===== src/rtl/alu_pkg.sv =====
// Shared definitions for the integer ALU datapath and its operand stage.
// Holds the datapath widths, the ALU opcode encoding and the operand-select flags.
// Imported by ex_operand_stage and fwd_sel; no logic lives here.
package alu_pkg;

  localparam int XLEN = 64;  // operand/data width
  localparam int RAW  = 5;   // register address width
  localparam int OPW  = 4;   // ALU opcode width

  typedef enum logic [OPW-1:0] {
    ALU_ADD  = 4'd0,
    ALU_SUB  = 4'd1,
    ALU_AND  = 4'd2,
    ALU_OR   = 4'd3,
    ALU_XOR  = 4'd4,
    ALU_SLL  = 4'd5,
    ALU_SRL  = 4'd6,
    ALU_SRA  = 4'd7,
    ALU_SLT  = 4'd8,
    ALU_SLTU = 4'd9
  } alu_op_t;

  // Operand-select flags carried with each entry
  typedef struct packed {
    logic use_pc;   // operand a = pc instead of rs1
    logic use_imm;  // operand b = imm instead of rs2
  } opsel_t;

endpackage


===== src/rtl/fwd_sel.sv =====
// Forwarding mux for one source operand: EX/MEM beats MEM/WB beats register file.
// Latency: purely combinational. Backpressure: none, no state.
// Ports: i_addr source index, i_rf_data default data, i_mem_*/i_wb_* bypass ports, o_data result.
module fwd_sel
  import alu_pkg::*;
(
  input  logic [RAW-1:0]  i_addr,
  input  logic [XLEN-1:0] i_rf_data,
  input  logic            i_mem_we,
  input  logic [RAW-1:0]  i_mem_rd,
  input  logic [XLEN-1:0] i_mem_data,
  input  logic            i_wb_we,
  input  logic [RAW-1:0]  i_wb_rd,
  input  logic [XLEN-1:0] i_wb_data,
  output logic [XLEN-1:0] o_data
);

  logic w_nonzero;
  logic w_hit_mem;
  logic w_hit_wb;

  // x0 is hardwired zero in the register file, so a pending write to it must never bypass
  assign w_nonzero = (i_addr != '0);
  assign w_hit_mem = w_nonzero && i_mem_we && (i_mem_rd == i_addr);
  assign w_hit_wb  = w_nonzero && i_wb_we  && (i_wb_rd  == i_addr);

  always_comb begin
    o_data = i_rf_data;
    if (w_hit_mem) begin
      o_data = i_mem_data;       // youngest producer wins
    end else if (w_hit_wb) begin
      o_data = i_wb_data;
    end
  end

endmodule


===== src/rtl/ex_operand_stage.sv =====
// Execute-stage operand register: forwards, registers and presents ALU operands a/b.
// Latency: 1 cycle from accept to out_valid; full throughput on back-to-back accepts.
// Backpressure: in_ready = !flush && (!out_valid || out_ready); held sources refresh from bypass while stalled.
// Ports: decode side in_*, bypass fwd_mem_*/fwd_wb_*, ALU side out_* with out_valid/out_ready, flush kills held entry.
module ex_operand_stage
  import alu_pkg::*;
(
  input  logic            clk,
  input  logic            rst,
  input  logic            flush,
  input  logic            in_valid,
  output logic            in_ready,
  input  logic [RAW-1:0]  in_rs1_addr,
  input  logic [RAW-1:0]  in_rs2_addr,
  input  logic [XLEN-1:0] in_rs1_data,
  input  logic [XLEN-1:0] in_rs2_data,
  input  logic [XLEN-1:0] in_imm,
  input  logic [XLEN-1:0] in_pc,
  input  logic            in_use_imm,
  input  logic            in_use_pc,
  input  logic [OPW-1:0]  in_alu_op,
  input  logic [RAW-1:0]  in_rd_addr,
  input  logic            fwd_mem_we,
  input  logic [RAW-1:0]  fwd_mem_rd,
  input  logic [XLEN-1:0] fwd_mem_data,
  input  logic            fwd_wb_we,
  input  logic [RAW-1:0]  fwd_wb_rd,
  input  logic [XLEN-1:0] fwd_wb_data,
  output logic            out_valid,
  input  logic            out_ready,
  output logic [XLEN-1:0] out_a,
  output logic [XLEN-1:0] out_b,
  output logic [XLEN-1:0] out_rs2,
  output logic [OPW-1:0]  out_alu_op,
  output logic [RAW-1:0]  out_rd_addr
);

  logic            r_valid;
  logic [XLEN-1:0] r_rs1;
  logic [XLEN-1:0] r_rs2;
  logic [XLEN-1:0] r_imm;
  logic [XLEN-1:0] r_pc;
  opsel_t          r_sel;
  logic [OPW-1:0]  r_op;
  logic [RAW-1:0]  r_rd;
  logic [RAW-1:0]  r_rs1_addr;
  logic [RAW-1:0]  r_rs2_addr;

  logic            w_accept;
  logic            w_refresh;
  logic [XLEN-1:0] w_cap_rs1;
  logic [XLEN-1:0] w_cap_rs2;
  logic [XLEN-1:0] w_ref_rs1;
  logic [XLEN-1:0] w_ref_rs2;

  assign in_ready  = !flush && (!r_valid || out_ready);
  assign w_accept  = in_valid && in_ready;
  // A stalled entry keeps watching the bypass ports so it never goes stale
  assign w_refresh = r_valid && !out_ready && !flush;

  fwd_sel u_cap_rs1 (
    .i_addr(in_rs1_addr), .i_rf_data(in_rs1_data),
    .i_mem_we(fwd_mem_we), .i_mem_rd(fwd_mem_rd), .i_mem_data(fwd_mem_data),
    .i_wb_we(fwd_wb_we), .i_wb_rd(fwd_wb_rd), .i_wb_data(fwd_wb_data),
    .o_data(w_cap_rs1)
  );

  fwd_sel u_cap_rs2 (
    .i_addr(in_rs2_addr), .i_rf_data(in_rs2_data),
    .i_mem_we(fwd_mem_we), .i_mem_rd(fwd_mem_rd), .i_mem_data(fwd_mem_data),
    .i_wb_we(fwd_wb_we), .i_wb_rd(fwd_wb_rd), .i_wb_data(fwd_wb_data),
    .o_data(w_cap_rs2)
  );

  // Refresh muxes default to the held value, so no bypass hit means no change
  fwd_sel u_ref_rs1 (
    .i_addr(r_rs1_addr), .i_rf_data(r_rs1),
    .i_mem_we(fwd_mem_we), .i_mem_rd(fwd_mem_rd), .i_mem_data(fwd_mem_data),
    .i_wb_we(fwd_wb_we), .i_wb_rd(fwd_wb_rd), .i_wb_data(fwd_wb_data),
    .o_data(w_ref_rs1)
  );

  fwd_sel u_ref_rs2 (
    .i_addr(r_rs2_addr), .i_rf_data(r_rs2),
    .i_mem_we(fwd_mem_we), .i_mem_rd(fwd_mem_rd), .i_mem_data(fwd_mem_data),
    .i_wb_we(fwd_wb_we), .i_wb_rd(fwd_wb_rd), .i_wb_data(fwd_wb_data),
    .o_data(w_ref_rs2)
  );

  always_ff @(posedge clk) begin
    if (rst) begin
      r_valid    <= 1'b0;
      r_rs1      <= '0;
      r_rs2      <= '0;
      r_imm      <= '0;
      r_pc       <= '0;
      r_sel      <= '0;
      r_op       <= '0;
      r_rd       <= '0;
      r_rs1_addr <= '0;
      r_rs2_addr <= '0;
    end else if (flush) begin
      r_valid <= 1'b0;
    end else if (w_accept) begin
      r_valid       <= 1'b1;
      r_rs1         <= w_cap_rs1;
      r_rs2         <= w_cap_rs2;
      r_imm         <= in_imm;
      r_pc          <= in_pc;
      r_sel.use_pc  <= in_use_pc;
      r_sel.use_imm <= in_use_imm;
      r_op          <= in_alu_op;
      r_rd          <= in_rd_addr;
      r_rs1_addr    <= in_rs1_addr;
      r_rs2_addr    <= in_rs2_addr;
    end else if (w_refresh) begin
      r_rs1 <= w_ref_rs1;
      r_rs2 <= w_ref_rs2;
    end else if (out_ready) begin
      // Consumed with nothing new behind it: drop valid, keep data
      r_valid <= 1'b0;
    end
  end

  assign out_valid   = r_valid;
  assign out_a       = r_sel.use_pc  ? r_pc  : r_rs1;
  assign out_b       = r_sel.use_imm ? r_imm : r_rs2;
  assign out_rs2     = r_rs2;
  assign out_alu_op  = r_op;
  assign out_rd_addr = r_rd;

endmodule

===== config.mk =====
export PLATFORM = asap7
export DESIGN_NAME = ex_operand_stage
export DESIGN_NICKNAME = d
export VERILOG_FILES = /design/src/rtl/alu_pkg.sv /design/src/rtl/fwd_sel.sv /design/src/rtl/ex_operand_stage.sv
export SDC_FILE = /design/constraint.sdc
export NUM_CORES = 1
export LEC_CHECK = 0
export ABC_AREA = 1
export BUFFER_PORTS_ARGS = -buffer_cell BUFx4_ASAP7_75t_R
export CAP_MARGIN = 20
export CORE_MARGIN = 1
export CORE_UTILIZATION = 55
export CORNER = TC
export CTS_CLUSTER_SIZE = 16
export DETAILED_ROUTE_END_ITERATION = 10
export GPL_TIMING_DRIVEN = 0
export PLACE_DENSITY = 0.82
export SYNTH_ARGS = -nofsm -noshare
export SYNTH_HDL_FRONTEND = slang
export SYNTH_SLANG_ARGS = --single-unit
export TNS_END_PERCENT = 50

===== constraint.sdc =====
# times in ps, capacitances in fF
create_clock -name clk -period 410 [get_ports clk]
set_input_delay 20.5 -clock clk [delete_from_list [all_inputs] [get_ports clk]]
set_output_delay 20.5 -clock clk [all_outputs]
set_load 1 [all_outputs]

## Word-level counts from Yosys, hierarchy flattened

Cells that the tools add are included.

| word-level totals | value |
|---|---|
| register bits | 278 |
| bits of input ports | 422 |
| output and inout bits | 203 |
| logic and storage cells | 75 |

| operators by class | value |
|---|---|
| eq/ne operators | 9 |
| mux-type cells | 17 |
| bitwise logic cells | 1 |
| reductions and logical operators | 37 |

Operators with widths:

| operator | number |
|---|---|
| $mux W64 | 14 |
| $eq A5 B5 Y1 | 8 |
| $logic_and A1 B1 Y1 | 20 |
| $reduce_bool A5 Y1 | 4 |
| $reduce_and A3 Y1 | 2 |
| $reduce_bool A3 Y1 | 2 |
| $reduce_and A2 Y1 | 2 |
| $reduce_bool A2 Y1 | 2 |
| $logic_not A1 Y1 | 3 |
| $mux W1 | 3 |
| $ne A2 B2 Y1 const B | 1 |
| $reduce_or A2 Y1 | 1 |
| $logic_or A1 B1 Y1 | 1 |
| $not A1 Y1 | 1 |

## Longest topological paths before layout

Gate-level depths: netlist of run 1.

| depth | value |
|---|---|
| depth in word-level cells | 7 |
| depth in mapped cells | 11 |

## Cells and area by module

A second synthesis of run 1 with hierarchy kept.

| unflattened totals | value |
|---|---|
| cells, all modules | 3,365 |
| area, all modules | 379.153 um^2 |

By module, submodules not included:

| module | times used | cells each | area each (um^2) | seq. area each (um^2) |
|---|---|---|---|---|
| ex_operand_stage | 1 | 1,817 | 223.438 | 81.065 |
| fwd_sel | 4 | 387 | 38.929 | 0.000 |

## Worst setup path before layout of run 1

No wires, ideal clock.

| timing | value |
|---|---|
| path kind | reg-to-reg |
| start | register r_rs2_addr[4] |
| end | register r_rs2[10], in the netlist out_rs2[10] |
| arrival time | 263.3 ps |
| setup slack | 125.7 ps |
| stages on the path, launching flop included | 11 |
| clock period less this slack | 284.3 ps |
| cell sequence | DFFHQNx1 INVx1 OAI21x1 NOR2x1 NAND2x1 BUFx3 BUFx2 OAI21x1 AOI21x1 NOR2x1 AOI21x1 |

| on the way | value |
|---|---|
| word-level cells in the longest chain between the ends | 6 |
| elaborated cells between the ends (all ways) | 12 |
| those cells by class | eq/ne: 2; mux: 3; reduce/logical: 7 |

RTL lines:

| what | RTL line | source |
|---|---|---|
| start: declaration | ex_operand_stage.sv:47 | `logic [RAW-1:0] r_rs2_addr;` |
| start signal: assignment | ex_operand_stage.sv:115 | `r_rs2_addr <= in_rs2_addr;` |
| $reduce_bool A5 Y1 | fwd_sel.sv:23 | `assign w_nonzero = (i_addr != '0);` |
| $logic_and A1 B1 Y1 (2 in a row) | fwd_sel.sv:24 | `assign w_hit_mem = w_nonzero && i_mem_we && (i_mem_rd == i_addr);` |
| $mux W64 | fwd_sel.sv:29 | `if (w_hit_mem) begin` |
| $mux W64 | ex_operand_stage.sv:116 | `end else if (w_refresh) begin` |
| $mux W64 | ex_operand_stage.sv:104 | `end else if (w_accept) begin` |
| end signal: assignment | ex_operand_stage.sv:107 | `r_rs2 <= w_cap_rs2;` |
| end signal: assignment | ex_operand_stage.sv:118 | `r_rs2 <= w_ref_rs2;` |
| end: declaration | ex_operand_stage.sv:40 | `logic [XLEN-1:0] r_rs2;` |

Several ways; a longest one is shown, not always the timed one. The select of a mux whose other input is x is not followed.
A chain may end at the register's enable or synchronous reset.

## Worst setup path in the final report of run 1

| timing | value |
|---|---|
| start | register r_valid, in the netlist out_valid |
| end | register r_rs1[60] |

| on the way | value |
|---|---|
| word-level cells in the longest chain between the ends | 6 |
| elaborated cells between the ends (all ways) | 10 |
| those cells by class | mux: 1; reduce/logical: 9 |

RTL lines:

| what | RTL line | source |
|---|---|---|
| start: declaration | ex_operand_stage.sv:38 | `logic r_valid;` |
| start signal: assignment | ex_operand_stage.sv:92 | `r_valid <= 1'b0;` |
| start signal: assignment | ex_operand_stage.sv:103 | `r_valid <= 1'b0;` |
| start signal: assignment | ex_operand_stage.sv:105 | `r_valid <= 1'b1;` |
| $logic_not A1 Y1 | ex_operand_stage.sv:56 | `assign in_ready = !flush && (!r_valid \|\| out_ready);` |
| $logic_or A1 B1 Y1 | ex_operand_stage.sv:56 |  |
| $logic_and A1 B1 Y1 | ex_operand_stage.sv:56 |  |
| $logic_and A1 B1 Y1 | ex_operand_stage.sv:57 | `assign w_accept = in_valid && in_ready;` |
| $reduce_bool A3 Y1 (no line) or $reduce_bool A2 Y1 (tied branches) | -- |  |
| $reduce_and A3 Y1 (no line) | -- |  |
| end signal: assignment | ex_operand_stage.sv:106 | `r_rs1 <= w_cap_rs1;` |
| end signal: assignment | ex_operand_stage.sv:117 | `r_rs1 <= w_ref_rs1;` |
| end: declaration | ex_operand_stage.sv:39 | `logic [XLEN-1:0] r_rs1;` |

Several ways; a longest one is shown, not always the timed one.

==> results.cfg, run 1 <==
[power_and_ir_drop]
leakagePower_nw = 477
vdd_ir_drop_max_mv = 2.97
power_per_cell_area_nw_per_um2 = 5190

[clocking]
cts_tree = done
clk_latency_ps = 97
cts_setup_buffers = 0
clkSinkCount = 278
path_clk_slew_ps = 18
cts_root_buf = BUFx8
ctsLongestPathBuffers = 3
numCtsBuffers = 21
htreeDepth = 1
cts_resized = 0

[detailed_routing]
drc = 0
via_per_inst = 7.56
drtIter0Drc = 586
antenna_left = 0
routedWlPerCell_um = 2.76
drt_wl_total_um = 12900
num_vias = 35429
firstDrtPassIters = 7

[yosys]
ys_types = 26
synth_area_um2 = 333
yosys.cell_count.top_type = OAI21x1
synth_area_per_cell_um2 = 0.119
synthSimpleGateAreaFrac_pct = 22.3
synth_flop_cell = DFFHQNx1
synth_fa_ha_area_share_pct = 0
synth_cells = 2800
synth_commonest_cells = OAI21x1, AOI21x1, INVx1, NOR2x1, DFFHQNx1
synth_comb_area_leader = compound AO/OA/AOI/OAI gates
syn_nets = 3222
yosys.area.top_type_share_pct = 24.3
ys_warn_count = 1
postSynth.asyncResetShare_pct = 0
yosys-top-cells-area = DFFHQNx1, OAI21x1, AOI21x1
ys_ff_latch = 278
synth_xor_area_share_pct = 1.30
synth_compound_area_share_pct = 41.0
seq_area_frac_synth_pct = 24.3
yosysTopAreaCell = DFFHQNx1

[die]
row_count = 90
die_w_um = 26.6
coreArea_um2 = 597
floorplan.die_area_um2 = 708
initial_core_util_pct = 55.8
die_y_um = 26.6
pin_count = 625

[place]
post_dp_cell_area_um2 = 402
gp_congestion = 0.642
port_buffers = 619
dp_hpwl_um = 8820

[sta]
rsz0062_at_grt = false
whs_ps = -1.48
setup_tns_ps = 0
period_share_pct = 96.9
max_freq_mhz = 2520
hold_viol_final = 1
fin_skew_ps = 10.9
setup_viol = 0
period_needed_ps = 397
tightest_slew_ps = 99.7
finalMaxSlewViolations = 0
slew_headroom_pct = 68.8

[cells_and_area]
drive_gt1_share_pct = 50.9
fin_nets = 4929
syn2layout_area_growth_pct = 45.9
n_antenna_cell = 0
design_area_um2 = 486
fillers = 2316

[worst_setup_path]
crit_fanout = 10
slowest_stage = DFFHQNx1
cp-end-kind = flop
cp_cell_sequence = NOR2x1, NOR2x2, AND2x4, BUFx4f, BUFx3, BUFx2, AOI21x1, BUFx2, NOR2x1, BUFx2, AOI21x1, BUFx2
crit_buf_inv = 6
criticalPathCategory = reg -> reg
crit_path_max_incr_delay_ps = 63
required_ps = 490
startpoint_type = flop
path_common_cell = BUFx2
crit_family = buffers and inverters
crit_arrival_ps = 478

[min_path]
hold_path_class = in -> reg

[global_route]
grt_overflow_total = 0
grt_pass1_wl_um = 17600
grt.total_usage_pct = 20.0
grt_pass1_vias = 31318
grt_max_degree = 17

[flow_run]
cap_violations = 0

[status]
violations = negative hold slack
status = finished with violations
-- layout make-up --
class,instances,area [um^2],share of cell area (%)
inverter,296,13.1,2.69
clock inverter,2,0.467,0.0960
multi-input combinational,1965,215,44.2
timing repair buffer,1684,141,29.0
sequential,278,81.1,16.7
tap,180,5.25,1.08
clock buffer,22,6.42,1.32
buffer,261,24.1,4.95
-- what timing repair did --
action | CTS | global route
hold buffers | 726 | 339
hold endpoints to repair | 278 | 119
endpoints found under the setup margin | 0 | 0
-- power breakdown --
group          total (mW)  switching [mW]  leakage [nW]  internal, mW
Clock               0.653           0.320          10.4         0.334
Combinational       0.967           0.494           404         0.473
Sequential          0.901          0.0329          62.1         0.868
Total                2.52           0.847           477          1.67
-- registers in the layout, indices dropped and copies added (netlist names) --
name and cells:
r_imm 64, out_rd_addr 5, r_rs1_addr 5, out_rs2 64, r_rs1 64, out_alu_op 4, r_sel 2, r_rs2_addr 5
out_valid 1, r_pc 64
-- worst min-delay path, cell delays in order --
cell and delay [ps]:
BUFx4 25, INVx1 14, AOI21x1 13, OAI21x1 9, AOI21x1 9, BUFx2 18
-- worst paths after layout --
| kind | end | slack [ps] | start | cells after the start |
|---|---|---|---|---|
| hold / removal | out_rs2[19] | -1 | fwd_mem_data[19] | 6 |
| setup reg to reg | r_rs1[60] | 13 | out_valid | 12 |
| setup / recovery | r_rs1[60] | 13 | out_valid | 12 |
| hold reg to reg | r_rs2_addr[0] | 68 | r_rs2_addr[0] | 1 |
-- logic make-up (layout without fill, tap and decap cells) --
kind of cell	Yosys count	count (layout)
xor gates and xnor gates	27	27
DFF	278	278
and+or+nand+nor	732	732
buffers and inverters	557	2265
AOI/OAI and AO/OA	1206	1206
-- through the flow --
stage / hold slack (ps) / power (mW) / util, % / setup slack (ps) / std cells
2_1_floorplan: 29.7 / 1.42 / - / 126 / 2800
3_3_place_gp: 55.3 / 1.68 / 67.3 / 84.0 / 3599
3_5_place_dp: 55.5 / 1.69 / 67.3 / 82.1 / 3599
4_1_cts: -26.7 / 2.43 / 77.3 / 37.7 / 4349
5_1_grt: -2.65 / 2.56 / 81.4 / 11.7 / 4688
6_report: -1.48 / 2.52 / 81.4 / 12.6 / 4688
-- placed cells by master, fill, tap and decap left out, drive strengths merged, types with 2 or more instances in the layout --
master  Yosys  layout
AND2      133     133
AO21      133     133
AOI21     397     397
AOI22       2       2
BUF       261    1967
DFFHQN    278     278
INV       296     297
NAND2     172     172
NAND3     134     134
NOR2      291     291
OA21       22      22
OA211     134     134
OAI21     518     518
XNOR2       9       9
XOR2       18      18
-- metal layers --
| layer | routed length [um] | global-route usage, % |
|---|---|---|
| M2 | 3820 | 41.7 |
| M3 | 6240 | 40.1 |
| M4 | 2030 | 8.07 |
| M5 | 822 | 7.80 |
| M6 | 8 | 0 |
| M7 | 9 | 0 |
Note: power is estimated with default switching activity, not from simulation.
==> run 2, diff against run 1 <==
--- a/config.mk
+++ b/config.mk
@@ -15,6 +15,7 @@
 export DETAILED_ROUTE_END_ITERATION = 10
 export GPL_TIMING_DRIVEN = 0
 export PLACE_DENSITY = 0.82
+export SETUP_SLACK_MARGIN = 20.0
 export SYNTH_ARGS = -nofsm -noshare
 export SYNTH_HDL_FRONTEND = slang
 export SYNTH_SLANG_ARGS = --single-unit
==> run 2 against run 1 <==
The run still ends with negative hold slack unresolved. Maximum frequency up 1.3%. Register-to-register slack better by 5 ps. Non-clock buffer count unchanged. Hold slack about the same. Worst setup slack better by 4.9 ps. Flip-flop and latch count did not move.
==> results.cfg, run 2 (synthesis gave the netlist of run 1 again) <==
[status]
status = finished with violations
violations = negative hold slack

[sta]
setup_tns_ps = 0
fin_skew_ps = 10.9
whs_ps = -1.49
period_share_pct = 95.7
tightest_slew_ps = 99.7
slew_headroom_pct = 68.8
finalMaxSlewViolations = 0
hold_viol_final = 1
period_needed_ps = 392
max_freq_mhz = 2550
rsz0062_at_grt = true
setup_viol = 0

[place]
port_buffers = 619
dp_hpwl_um = 8820
gp_congestion = 0.642

[global_route]
grt.total_usage_pct = 20.0
grt_pass1_wl_um = 17600
grt_overflow_total = 0
grt_max_degree = 17
grt_pass1_vias = 31318

[cells_and_area]
final_cell_mix = BUFx2, BUFx4, OAI21x1, AOI21x1, INVx1
drive_gt1_share_pct = 50.9
final_common_cell = BUFx2
syn2layout_area_growth_pct = 45.9
fillers = 2315
multi_input_comb_area_um2 = 215
fin_nets = 4929
regArea_um2 = 81.1
n_antenna_cell = 0

[worst_setup_path]
r2r_start = out_valid
rrSetupSlack_ps = 18
rr_endpoint = r_rs1[2]
criticalPathCategory = reg -> reg
crit_arrival_ps = 471
cp-end-kind = flop
crit_family = buffers and inverters
required_ps = 489
crit_fanout = 10
crit_path_max_incr_delay_ps = 63
rr_worst_depth = 11
cp_cell_sequence = NOR2x1, NOR2x2, AND2x4, INVx2, BUFx2, BUFx2, AOI21x1, OAI21x1, BUFx2, AOI21x1, BUFx2
path_common_cell = BUFx2
crit_buf_inv = 5
startpoint_type = flop
slowest_stage = DFFHQNx1

[detailed_routing]
firstDrtPassIters = 7
via_per_inst = 7.56
drc = 0
drtIter0Drc = 572
num_vias = 35430
routedWlPerCell_um = 2.76
highest_layer = M7
m3_length_um = 6240
wl_m2_um = 3820
drt_wl_total_um = 12900
dr_wl_m4_um = 2030
antenna_left = 0

[clocking]
htreeDepth = 1
path_clk_slew_ps = 18
numCtsBuffers = 21
ctsLongestPathBuffers = 3
cts_tree = done
cts_setup_buffers = 0
clkSinkCount = 278
clk_latency_ps = 97
cts_root_buf = BUFx8

[die]
initial_core_util_pct = 55.8
floorplan.die_area_um2 = 708
die_y_um = 26.6
row_count = 90
coreArea_um2 = 597
die_w_um = 26.6
pin_count = 625

[power_and_ir_drop]
vdd_ir_drop_max_mv = 2.97
total_power_mw = 2.52
power_per_cell_area_nw_per_um2 = 5190
leakagePower_nw = 477

[min_path]
min_to = out_rs2[19]
hp-start = fwd_mem_data[19]
hold_path_class = in -> reg
hold-path-cell-count = 6

[flow_run]
cap_violations = 0
==> run 2: repair_timing <==
action	in CTS	in global routing
setup endpoints to repair	0	8
endpoints found under the hold margin	278	119
gates resized for setup	0	2
hold buffers	726	339
==> run 2: layer usage <==
layer,global-route usage [%],vias to the layer above
M1,-,12734
M2,41.7,18401
M3,40.1,3581
M4,8.07,698
M5,7.80,12
M6,0,4
M7,0,-
==> run 2: per-stage QoR <==
stage	area, um^2	std cells	utilization (%)	setup WS (ps)	hold slack, ps
final	486	4688	81.4	17.5	-1.49
after global routing	486	4688	81.4	14.0	-2.65
after CTS	461	4349	77.3	37.7	-26.7
after detailed placement	402	3599	67.3	82.1	55.5
after global placement	402	3599	67.3	84.0	55.3
after floorplan	333	2800	-	126	29.7
==> run 2: power by group <==
group	switching [mW]	internal [mW]	leakage [nW]
combinational	0.494	0.473	404
clock	0.320	0.334	10.4
sequential	0.0329	0.868	62.1
==> run 2: final cells by class <==
| type | instances | share of cell area, % |
|---|---|---|
| tap | 180 | 1.08 |
| timing repair buffer | 1684 | 29.0 |
| clock inverter | 2 | 0.0960 |
| multi-input combinational | 1965 | 44.2 |
| inverter | 296 | 2.69 |
| sequential | 278 | 16.7 |
| buffer | 261 | 4.96 |
| clock buffer | 22 | 1.32 |
==> run 2: worst max-delay path by stage <==
| stage | start | to | slack [ps] | cells past startpoint |
|---|---|---|---|---|
| floorplan | r_rs2_addr[4] | out_rs2[10] | 126 | 10 |
| global placement | r_rs2_addr[4] | out_rs2[33] | 84 | 10 |
| detailed placement | r_rs2_addr[4] | out_rs2[33] | 82 | 10 |
| CTS | r_rs2_addr[4] | out_rs2[52] | 38 | 13 |
| global route | r_rs2_addr[4] | out_rs2[52] | 14 | 13 |
| finish | out_valid | r_rs1[2] | 18 | 11 |
==> run 2: tightest hold or removal path: cells and delay by family <==
kind	cells	cell delay [ps]
buffers and inverters	3	56
AOI/OAI and AO/OA	3	30
==> run 3, diff against run 2 <==
--- a/config.mk
+++ b/config.mk
@@ -14,6 +14,7 @@
 export CTS_CLUSTER_SIZE = 16
 export DETAILED_ROUTE_END_ITERATION = 10
 export GPL_TIMING_DRIVEN = 0
+export MAX_ROUTING_LAYER = M5
 export PLACE_DENSITY = 0.82
 export SETUP_SLACK_MARGIN = 20.0
 export SYNTH_ARGS = -nofsm -noshare
==> run 3 against run 2 <==
The run now ends clean. Die area unchanged. Clock skew is 0.44 ps higher. Flip-flop and latch count unchanged. Global-route usage up 6.0 points. Clock power about the same. Non-clock buffer count did not move. Routed wire length rose by 0.53%. Sequential power is essentially flat. Core utilization unchanged.
==> results.cfg, run 3 (synthesis gave the netlist of run 1 again) <==
[status]
status = finished, final reports clean

[cells_and_area]
fin_nets = 4929
fillers = 2327
regArea_um2 = 81.1
drive_gt1_share_pct = 50.9
n_antenna_cell = 0
final_common_cell = BUFx2
syn2layout_area_growth_pct = 45.9
final_cell_mix = BUFx2, BUFx4, OAI21x1, AOI21x1, INVx1
multi_input_comb_area_um2 = 215

[place]
port_buffers = 619
gp_congestion = 0.721
dp_hpwl_um = 8820

[sta]
setup_viol = 0
hold_viol_final = 0
period_needed_ps = 394
rsz0062_at_grt = true
tightest_slew_ps = 102
setup_tns_ps = 0
fin_skew_ps = 11.4
whs_ps = 0.907
slew_headroom_pct = 68.0
max_freq_mhz = 2540
period_share_pct = 96.1
finalMaxSlewViolations = 0

[worst_setup_path]
cp_cell_sequence = NOR2x1, NOR2x2, AND2x4, INVx2, BUFx2, BUFx2, AOI21x1, OAI21x1, BUFx2, AOI21x1, BUFx2
criticalPathCategory = reg -> reg
path_common_cell = BUFx2
cp-end-kind = flop
rrSetupSlack_ps = 16
r2r_start = out_valid
startpoint_type = flop
rr_worst_depth = 11
required_ps = 488
crit_fanout = 10
rr_endpoint = r_rs1[2]
crit_path_max_incr_delay_ps = 62
crit_arrival_ps = 472
slowest_stage = DFFHQNx1
crit_family = buffers and inverters
crit_buf_inv = 5

[detailed_routing]
via_per_inst = 7.56
drc = 0
routedWlPerCell_um = 2.77
num_vias = 35463
drt_wl_total_um = 13000
antenna_left = 0
drtIter0Drc = 663
firstDrtPassIters = 4

[die]
die_w_um = 26.6
coreArea_um2 = 597
pin_count = 625
row_count = 90
floorplan.die_area_um2 = 708
die_y_um = 26.6
initial_core_util_pct = 55.8

[flow_run]
cap_violations = 0

[global_route]
grt_pass1_wl_um = 17600
grt_max_degree = 17
grt_pass1_vias = 31158
grt_overflow_total = 0
grt.total_usage_pct = 26.0

[min_path]
hold_path_class = in -> reg
hold-path-cell-count = 6
min_to = out_rs2[32]
hp-start = fwd_mem_data[32]

[clocking]
cts_setup_buffers = 0
htreeDepth = 1
clkSinkCount = 278
ctsLongestPathBuffers = 3
cts_root_buf = BUFx8
cts_tree = done
clk_latency_ps = 96
numCtsBuffers = 21
path_clk_slew_ps = 16

[power_and_ir_drop]
vdd_ir_drop_max_mv = 2.94
leakagePower_nw = 477
power_per_cell_area_nw_per_um2 = 5190
## run 3: cell counts in the layout (fill, tap and decap cells not counted)
No cell type changed its count.
## run 3: power breakdown
part           switching [mW]  internal, mW  total, mW
sequential             0.0330         0.869      0.902
combinational           0.496         0.473      0.969
clock                   0.318         0.334      0.651
total                   0.846          1.68       2.52
## run 3: worst max path at each step
stage                              from     endpoint  slack [ps]  cells after the start
after floorplan           r_rs2_addr[4]  out_rs2[10]         126                     10
after global placement    r_rs2_addr[4]  out_rs2[33]          84                     10
after detailed placement  r_rs2_addr[4]  out_rs2[33]          82                     10
after CTS                 r_rs2_addr[4]  out_rs2[52]          38                     13
after global routing      r_rs2_addr[4]  out_rs2[52]          15                     13
final                         out_valid     r_rs1[2]          16                     11
## run 3: timing repair
action                     in CTS  in global routing
hold endpoints to repair      278                117
resized for setup               0                  2
hold buffers                  728                337
setup endpoints to repair       0                  9
## run 3: layer usage
layer / up-vias / global-route usage (%) / wire, um
M1: 12734 / - / -
M2: 18568 / 41.6 / 3880
M3: 3520 / 40.1 / 6400
M4: 641 / 8.07 / 1970
M5: 0 / 7.90 / 743
M6: 0 / - / 0
M7: - / - / 0
## run 3: final cells by class
type	count	share of cell area, %
flip-flops and latches	278	16.7
plain buffers	261	4.96
multi-input cells	1965	44.2
well taps	180	1.08
clock buffers	22	1.32
repair buffers	1684	29.0
clock inverters	2	0.0960
inverters	296	2.69
## run 3: stage by stage
step | setup WS, ps | std cells | utilization (%) | total power, mW | cell area (um^2)
finish | 15.8 | 4688 | 81.4 | 2.52 | 486
global route | 15.0 | 4688 | 81.4 | 2.56 | 486
CTS | 37.6 | 4351 | 77.3 | 2.43 | 462
detailed placement | 82.0 | 3599 | 67.3 | 1.69 | 402
global placement | 83.9 | 3599 | 67.3 | 1.68 | 402
floorplan | 126 | 2800 | - | 1.42 | 333
## run 3: worst min-delay path, cell delays in order
cell	delay, ps
BUFx4	25
INVx1	14
AOI21x1	13
OAI21x1	10
AOI21x1	9
BUFx2	18
